<file path="src/rtl/tt_pkg.sv">
// Shared types and encodings for the truth-table sweep engine.
package tt_pkg;

    // Operation sequencer states
    typedef enum logic [1:0] {
        IDLE  = 2'd0,
        EVAL  = 2'd1,
        SWEEP = 2'd2,
        FIN   = 2'd3
    } state_e;

    // Operation select encodings, sampled with start
    localparam logic MODE_EVAL  = 1'b0;
    localparam logic MODE_SWEEP = 1'b1;

endpackage : tt_pkg

</file>
<file path="src/rtl/tt_lut.sv">
// Combinational truth-table bit select: y = table[idx].
module tt_lut #(
    parameter  int unsigned N_IN  = 4,
    localparam int unsigned TBL_W = 2 ** N_IN
) (
    input  logic [TBL_W-1:0] tbl_i,
    input  logic [N_IN-1:0]  idx_i,
    output logic             y_o
);

    // Pure mux, no state
    assign y_o = tbl_i[idx_i];

endmodule : tt_lut

</file>
<file path="src/rtl/tt_sweep.sv">
// Truth-table engine: single evaluate or full sweep of a loaded table,
// streamed out as valid/ready beats with a running count of ones.
module tt_sweep
    import tt_pkg::*;
#(
    parameter  int unsigned N_IN  = 4,
    localparam int unsigned TBL_W = 2 ** N_IN,
    localparam int unsigned CNT_W = N_IN + 1
) (
    input  logic             clk,
    input  logic             rst_n,
    input  logic             cfg_we,
    input  logic [TBL_W-1:0] cfg_table,
    input  logic             start,
    input  logic             mode,
    input  logic [N_IN-1:0]  eval_in,
    output logic             out_valid,
    input  logic             out_ready,
    output logic [N_IN-1:0]  out_idx,
    output logic             out_y,
    output logic             busy,
    output logic             done,
    output logic [CNT_W-1:0] ones_cnt
);

    state_e             state_q, state_d;
    logic [TBL_W-1:0]   tbl_q, tbl_d;
    logic [N_IN-1:0]    idx_q, idx_d;
    logic [CNT_W-1:0]   cnt_q, cnt_d;
    logic               lut_y;
    logic               accept;

    // Table bit for the current index
    tt_lut #(.N_IN(N_IN)) u_lut (
        .tbl_i (tbl_q),
        .idx_i (idx_q),
        .y_o   (lut_y)
    );

    // Output decode straight from the state and index registers
    assign out_valid = (state_q == EVAL) || (state_q == SWEEP);
    assign busy      = (state_q != IDLE);
    assign done      = (state_q == FIN);
    assign out_idx   = idx_q;
    assign out_y     = lut_y & out_valid;
    assign ones_cnt  = cnt_q;
    assign accept    = out_valid & out_ready;

    // State, table, index and count registers
    always_ff @(posedge clk or negedge rst_n) begin
        if (!rst_n) begin
            state_q <= IDLE;
            tbl_q   <= '0;
            idx_q   <= '0;
            cnt_q   <= '0;
        end else begin
            state_q <= state_d;
            tbl_q   <= tbl_d;
            idx_q   <= idx_d;
            cnt_q   <= cnt_d;
        end
    end

    // Next-state logic; config and start are only honoured in IDLE
    always_comb begin
        state_d = state_q;
        tbl_d   = tbl_q;
        idx_d   = idx_q;
        cnt_d   = cnt_q;
        case (state_q)
            IDLE: begin
                if (cfg_we) begin
                    tbl_d = cfg_table;
                end
                if (start) begin
                    cnt_d = '0;
                    if (mode == MODE_SWEEP) begin
                        idx_d   = '0;
                        state_d = SWEEP;
                    end else begin
                        idx_d   = eval_in;
                        state_d = EVAL;
                    end
                end
            end
            EVAL: begin
                if (accept) begin
                    cnt_d   = cnt_q + CNT_W'(lut_y);
                    state_d = FIN;
                end
            end
            SWEEP: begin
                if (accept) begin
                    cnt_d = cnt_q + CNT_W'(lut_y);
                    // Last code ends the sweep without wrapping the index
                    if (idx_q == N_IN'(TBL_W - 1)) begin
                        state_d = FIN;
                    end else begin
                        idx_d = idx_q + N_IN'(1);
                    end
                end
            end
            FIN: begin
                state_d = IDLE;
            end
            default: begin
                state_d = IDLE;
            end
        endcase
    end

endmodule : tt_sweep

</file>
<file path="config.mk">
export PLATFORM = asap7
export DESIGN_NAME = tt_sweep
export DESIGN_NICKNAME = d
export VERILOG_FILES = /design/src/rtl/tt_pkg.sv /design/src/rtl/tt_lut.sv /design/src/rtl/tt_sweep.sv
export SDC_FILE = /design/constraint.sdc
export NUM_CORES = 1
export LEC_CHECK = 0
export BUFFER_PORTS_ARGS = -buffer_cell BUFx2_ASAP7_75t_R
export CORE_MARGIN = 1.5
export CORE_UTILIZATION = 50
export CORNER = BC
export CTS_CLUSTER_SIZE = 12
export DETAILED_ROUTE_END_ITERATION = 8
export GPL_TIMING_DRIVEN = 0
export PLACE_DENSITY = 0.88
export SLEW_MARGIN = 0
export SYNTH_ARGS = -nofsm -noshare
export SYNTH_HDL_FRONTEND = slang
export SYNTH_HIERARCHICAL = 1
export SYNTH_MINIMUM_KEEP_SIZE = 0
export SYNTH_SLANG_ARGS = --single-unit
</file>
<file path="constraint.sdc">
# times in ps, capacitances in fF
create_clock -name clk -period 261 [get_ports clk]
set_input_delay 26.1 -clock clk [delete_from_list [all_inputs] [get_ports clk]]
set_output_delay 26.1 -clock clk [all_outputs]
set_load 1 [all_outputs]
</file>
Yosys cells after proc, flatten, opt, wreduce, memory -nomap -nowiden. Cells that the tools add are included.

Register bits: 27. Input bits: 26. Output and inout port bits: 13. Word-level logic and storage cells: 45.

$add $sub $neg: 2. $lt $le $gt $ge: 1. Equal/unequal tests: 10. Multiplexer cells: 16. Bitwise operators: 2. Reduce and logical (&&, ||, !) cells: 10.

Operators by type and width (count): $mux 4 (4); $mux 2 (5); $mux 5 (2); $pmux 5 s2 (1); $ne 2x2->1 const B (4); $pmux 2 s4 (1); $pmux 4 s2 (1); $reduce_and 4->1 (2); $reduce_bool 2->1 (3); $add 5x1->5 (1); $lt 4x5->1 const B (1); $add 4x1->4 const B (1); $bmux 1 s4 (1); $eq 2x2->1 const B (2); $eq 4x4->1 const B (1); $ne 2x1->1 const B (2); $reduce_and 3->1 (1); $and 1x1->1 (2); $eq 2x1->1 const B (1); $logic_not 2->1 (1); $reduce_and 2->1 (1); $reduce_or 2->1 (1); $logic_or 1x1->1 (1); $mux 1 (1).

Logic depth before layout (Yosys ltp). Gate-level depths: netlist (run 1).

Depth in word-level cells: 5. Depth in mapped cells: 10.

Hierarchy. The synthesis (run 1) kept the hierarchy.

Modules (own cells, without submodules): tt_sweep (instances 1, cells an instance 163, area an instance 22.001 µm², sequential area each 10.235 µm²); tt_lut (instances 1, cells an instance 35, area an instance 3.120 µm², sequential area each 0.000 µm²).

Worst setup path after synthesis (run 1). Ideal clock, no wire load.

Path kind: register to register. From: register idx_q[0] (netlist: out_idx[0]). To: register cnt_q[4] (netlist: ones_cnt[4]). Setup time: 5.4 ps. Arrival: 252.4 ps. Slack: 3.1 ps. Cell stages (with the launch flop): 11. Cells stage by stage: DFFASRHQNx1 INVx1 BUFx6f NAND2x1 OA211x2 OR4x1 NAND3x1 INVx1 OR5x1 OA21x2 AO21x1.

Cells in the longest elaborated chain, start to end: 5.

RTL lines: start, declared (RTL line tt_sweep.sv:28) `logic [N_IN-1:0] idx_q, idx_d;`; start signal, assigned (RTL line tt_sweep.sv:59) `idx_q <= idx_d;`; $bmux 1 s4 (RTL line tt_lut.sv:12) `assign y_o = tbl_i[idx_i];`; $mux 1 (implied by the code) (RTL line tt_lut.sv:12); via lut_y (RTL line tt_sweep.sv:30) `logic lut_y;`; $add 5x1->5 (RTL line tt_sweep.sv:88, tt_sweep.sv:94); $mux 5 (RTL line tt_sweep.sv:87, tt_sweep.sv:93); $pmux 5 s2 (RTL line tt_sweep.sv:70) `case (state_q)`; end signal, assigned (RTL line tt_sweep.sv:60) `cnt_q <= cnt_d;`; end, declared (RTL line tt_sweep.sv:29) `logic [CNT_W-1:0] cnt_q, cnt_d;`.

The timed path passes the listed nets, and every way through them passes these cells. The select of a mux whose other input is x is not followed. A chain may end at the register's enable or synchronous reset.

Worst setup path after layout (run 1).
From: register idx_q[1] (netlist: out_idx[1]). To: output port out_y.

Cells in the longest elaborated chain, start to end: 3.

RTL lines: $bmux 1 s4 (RTL line tt_lut.sv:12); $mux 1 (implied by the code) (RTL line tt_lut.sv:12); via lut_y (RTL line tt_sweep.sv:30); $and 1x1->1 (RTL line tt_sweep.sv:45) `assign out_y = lut_y & out_valid;`; end, declared (RTL line tt_sweep.sv:20) `output logic out_y,`.

The timed path passes the listed nets, and every way through them passes these cells. The select of a mux whose other input is x is not followed.

==> metrics.txt, run 1 <==
top cell type's share of synthesized area=0.407; highest clock rate=3880 MHz; detailed-route via count=approximately 2000; HP Class=input port to asynchronous set/reset pin; Setup WS pre-CTS=-12.2 ps; Vias/cell=6.07; Initial DRC Count=34; worst-margin pin slew=91.2 ps; Synth Register Bits=27; arrival time worst endpoint=232 ps; terminus of the critical flop-to-flop path=ones_cnt[4]$_DFFE_PN0P_; CORE AREA=about 48 um2; CTS tree=built; detailed placer's ending HPWL=around 380 um; H-tree depth=1; Root Buffer=BUFx2; die height=10.1 um; Clock Sinks=27; routed len/inst=1.50 um; Final Skew=5.12 ps; most frequent cell after synthesis=INVx1; worst-path maximum fanout=10; GRT Total Usage=0.0623; die area=102 um2; worst skew pair latency=40 ps; number of global-route vias before repair=1906; CP required=235 ps; setup TNS=0 ps; Final min period=about 260 ps; cell taking the most area after synthesis=DFFASRHQNx1; first-pass GRT wire length=821 um; Power Density=~32000 mW/mm2; share of cells above drive strength 1=0.381; Synth Cell Area=25.1 um2; Slew Viols, Final=0; IO Pins=39; kind of critical path=register to output port; Post-Route WL=~510 um; drt pass-1 iters=4; Main synth FF type=DFFASRHQNx1; r2r setup slk=10 ps; Final Hold Fails=0; pin count of the biggest net entering global routing=28; Peak VDD IR=6270 uV; Relative slew margins=0.715; largest cells by area after synthesis=DFFASRHQNx1 41%, AO21x1 8.7%, NOR2x1 8.0%, INVx1 6.6%, OA211x2 5.6%; crit share post-route=0.988; Mapped Cells=around 200; Seq/Total Area, Yosys=0.407; post-route ant nets=0; P&R area growth vs syn=30.2%; RSZ-0062 raised after global routing=true; gr ovfl total=0; total power=~0.0010 W; Initial Util=0.526; Final Wtd Congestion=0.511; final worst slack=3.05 ps; Worst R2R Path Depth=10; status=completed; Port Buf Inserts=38; top post-synthesis cells by count=38 x INVx1, 27 x DFFASRHQNx1, 25 x AO21x1, 23 x NOR2x1, 13 x NAND2x1; std cell rows=25; Nets=316; asr flop ratio synth=1.00; clock slew at reported path FFs=37 ps; CP Capture Type=output port; # DRC=0; post-synthesis cell type count=32; RR Startpoint=out_idx[1]$_DFFE_PN0P_; Die Wd=slightly above 10 um; Critical Path Start Type=register; CTS buffer count=3; Max Cap Viol=0; ANT cells=0; setup violation total in the final timing report=0; CTS max path bufs=2; Leakage=15.5 nW; post-synthesis area per instance=0.127 um2; Core Util, Final=0.685; yosys warns=33
worst max-delay path by stage:
stage | to | slack, ps | from
finish | out_y | 3 | out_idx[1]$_DFFE_PN0P_
global route | out_y | -3 | out_idx[1]$_DFFE_PN0P_
CTS | out_y | 2 | out_idx[0]$_DFFE_PN0P_
detailed placement | ones_cnt[4]$_DFFE_PN0P_ | -12 | out_idx[0]$_DFFE_PN0P_
global placement | ones_cnt[4]$_DFFE_PN0P_ | -11 | out_idx[0]$_DFFE_PN0P_
floorplan | ones_cnt[4]$_DFFE_PN0P_ | 3 | out_idx[0]$_DFFE_PN0P_
layer usage:
layer | part of all wire | vias to the layer above | track usage | wire, um
M7 | 0 | - | 0 | 0
M1 | - | 814 | - | -
M4 | 0.11 | 28 | 0.0177 | 54
M5 | 0.059 | 0 | 0.0284 | 30
M2 | 0.35 | 1082 | 0.134 | 177
M3 | 0.48 | 134 | 0.124 | 246
M6 | 0 | 0 | 0 | 0
worst max-delay path, stage by stage (launching register included):
cell and delay [ps]:
DFFASRHQNx1 53, INVx2 10, BUFx6f 16, INVx3 5, OA211x2 26, OR4x1 33
NAND3x2 18, AND2x2 16, BUFx3 12
cells by family (layout without fill, tap and decap cells):
family,Yosys count,after routing,share of synthesized area
simple gates,66,66,0.254
compound gates,52,52,0.217
xor+xnor,2,2,0.0128
flops,27,27,0.407
buf+inv,50,115,0.107
other cells,1,27,0.00174
area by class of cell:
class                           count  area [um2]
Buffer                              9       0.846
Clock buffer                        3       0.219
Clock inverter                      1      0.0875
Fill cell                         257        15.0
Inverter                           41        1.88
Multi-Input combinational cell    120        12.3
Sequential cell                    27        10.2
Tap cell                           50        1.46
Tie cell                           27        1.18
Timing Repair Buffer               61        4.53
sequential cells by signal, indices dropped and copies added (netlist names):
signal and count:
tbl_q 16, state_q 2, ones_cnt 5, out_idx 4
report_power, final:
group	switching, W	leakage (nW)	total (W)	internal [W]
registers	0.0000636	3.06	0.000312	0.000248
clock network	0.0000506	0.196	0.0000693	0.0000186
logic	0.000323	12.3	0.000659	0.000336
cells in the final DEF (no fill, tap or decap), types with 2 or more instances in the layout:
cell and count:
AO32x1 2, INVx1 36, OR4x1 3, TIEHIx1 27, BUFx6f 2, AND4x1 4, NOR2x1 23, AOI21x1 3
AND5x1 3, BUFx3 9, OR5x1 2, AND2x2 5, AO21x1 25, NAND2x1 13, INVx2 4, OA211x2 12
BUFx2 62, AND3x1 4, OA21x2 6, OR3x1 5, DFFASRHQNx1 27
stage by stage:
stage / hold slack (ps) / std cells / cell area, um2
2_1_floorplan: 9.20 / 224 / 26.3
3_3_place_gp: 40.9 / 312 / 30.5
3_5_place_dp: 40.9 / 312 / 30.5
4_1_cts: 6.20 / 339 / 32.7
5_1_grt: 4.52 / 339 / 32.7
6_report: 5.40 / 339 / 32.7
what timing repair did:
item / CTS / global route
hold endpoints to repair: 44 / 0
hold buffers: 18 / 0
setup buffers: 5 / 0
setup endpoints to repair: 4 / 1
pin swaps: 2 / 1
resized for setup: 3 / 1
Power figures use the tool's default switching activity.
==> run 2, diff against run 1 <==
Settings changed: CELL_PAD_IN_SITES_DETAIL_PLACEMENT from default to 1, CELL_PAD_IN_SITES_GLOBAL_PLACEMENT from default to 1, CORE_UTILIZATION 50 to 39.
==> run 2 against run 1 <==
  * The flow now finishes with violations (negative setup slack)
  * Core utilization shrank 16 points
  * Sequential power about the same
  * Hold slack improved by 0.54 ps
  * First-iteration DRC count is 50% higher
  * Non-clock buffer count shrank 2
  * Routed wire length increased by 8.3%
  * Largest cell class unchanged
  * Highest routed layer unchanged
==> metrics.txt, run 2 (synthesis results as in run 1) <==
status=finished, violations left; failing checks=negative setup slack; ANT cells=0; detailed-route via count=2015; terminus of the critical flop-to-flop path=ones_cnt[3]$_DFFE_PN0P_; HP Class=input port to asynchronous set/reset pin; RSZ-0062 raised after global routing=true; CP required=between 200 and 250 ps; std cell rows=29; max FFs per register=16; WL M4=42 um; GRT Total Usage=0.0564; first-pass GRT wire length=915 um; Vias/cell=5.84; Leakage=15.4 nW; M3 Wirelength=278 um; Worst R2R Path Depth=10; Final Wtd Congestion=0.517; die area=122 um2; Nets=314; clock slew at reported path FFs=around 34 ps; Max Cap Viol=0; arrival time worst endpoint=235 ps; most frequent cells in the layout=63 x BUFx2, 36 x INVx1, 27 x DFFASRHQNx1, 27 x TIEHIx1, 25 x AO21x1; post-route insts no fill=345; CTS tree=built; Initial Util=0.401; number of global-route vias before repair=1980; die height=11.0 um; Port Buf Inserts=38; Final Hold Fails=0; sw frac=0.421; Peak VDD IR=5600 uV; drt pass-1 iters=2; # DRC=0; Net Sw Power=between 0.0004 and 0.0005 W; Power Density=approximately 31000 mW/mm2; CP Capture Type=output port; worst-path maximum fanout=10; RR Startpoint=out_idx[1]$_DFFE_PN0P_; Final Skew=3.82 ps; post-route ant nets=0; detailed placer's ending HPWL=411 um; gr ovfl total=0; Final min period=261 ps; Critical Path Start Type=register; Logic pwr share=0.633; placed cell area=30.7 um2; clock power share=0.066; IO Pins=39; share of cells above drive strength 1=0.376; Initial DRC Count=51; worst skew pair latency=approximately 38 ps; Sequential Power Share=0.301; Die Wd=roughly 11 um; Slew Viols, Final=0; H-tree depth=1; Setup WS pre-CTS=-11.8 ps; setup violation total in the final timing report=1; Most flops, register=tbl_q; Placed Instances=320; fin area=32.8 um2; kind of critical path=register to output port; CTS buffer count=3; highest clock rate=3830 MHz; setup TNS=-0.0592 ps; worst-margin pin slew=91.8 ps; Clock Sinks=27; Post-Route WL=550 um; commonest non-fill, non-tap cell in the layout=BUFx2; r2r setup slk=10 ps; final worst slack=-0.0592 ps; wire length on M2=212 um; P&R area growth vs syn=30.4%; pin count of the biggest net entering global routing=28; routed len/inst=approximately 1.6 um; P_int=roughly 0.0006 W; Relative slew margins=0.713; crit share post-route=1.00; CTS max path bufs=2; CORE AREA=62.6 um2; Root Buffer=BUFx2
## run 2: changes by cell type in the layout (fill, tap and decap cells not counted), sizes merged
cell  previous run  this run
INV             42        41
BUF             73        72
## run 2: what timing repair did
item / 4_1_cts / 5_1_grt
hold buffers: 18 / 0
endpoints found under the hold margin: 44 / 0
pin swaps: 1 / 1
setup buffers: 3 / 0
resized for setup: 3 / 1
setup endpoints to repair: 2 / 2
## run 2: worst max path at each step
stage | start | to
2_1_floorplan | out_idx[0]$_DFFE_PN0P_ | ones_cnt[4]$_DFFE_PN0P_
3_5_place_dp | out_idx[0]$_DFFE_PN0P_ | ones_cnt[4]$_DFFE_PN0P_
6_report | out_idx[1]$_DFFE_PN0P_ | out_y
3_3_place_gp | out_idx[0]$_DFFE_PN0P_ | ones_cnt[4]$_DFFE_PN0P_
4_1_cts | out_idx[1]$_DFFE_PN0P_ | out_y
5_1_grt | out_idx[0]$_DFFE_PN0P_ | out_y
## run 2: metrics by stage
stage / hold WS, ps / utilization / power, W
4_1_cts: 7.84 / 0.523 / 0.00103
3_5_place_dp: 41.0 / 0.491 / 0.000928
6_report: 5.94 / 0.524 / 0.00103
2_1_floorplan: 9.20 / - / 0.000820
5_1_grt: 5.41 / 0.524 / 0.00108
3_3_place_gp: 40.8 / 0.491 / 0.000920
## run 2: power groups by stage
stage	logic, W	clock network, W	registers [W]
final	0.000653	0.0000683	0.000311
after detailed placement	0.000608	0	0.000320
after CTS	0.000652	0.0000691	0.000311
after floorplan	0.000508	0	0.000312
after global routing	0.000685	0.0000741	0.000316
after global placement	0.000601	0	0.000318
## run 2: routing by layer
layer / global-route usage / vias to the layer above / share of wire
M7: 0 / - / 0
M6: 0 / 0 / 0
M5: 0.0159 / 0 / 0.031
M4: 0.0196 / 18 / 0.076
M3: 0.119 / 103 / 0.51
M2: 0.118 / 1084 / 0.39
M1: - / 810 / -
## run 2: area by class of cell
type / instances / area, um2
fill: 484 / 29.8
multi-input combinational: 120 / 12.3
sequential: 27 / 10.2
timing repair buffer: 59 / 4.36
inverter: 41 / 1.88
tap: 58 / 1.69
tie: 27 / 1.18
buffer: 9 / 0.846
clock buffer: 4 / 0.292
## run 2: worst max-delay path: stages, from the launching register on
cell         delay, ps
DFFASRHQNx1         53
INVx2               13
BUFx6f              17
INVx3                5
OA211x2             26
OR4x1               34
NAND3x2             18
AND2x2              16
BUFx3               12
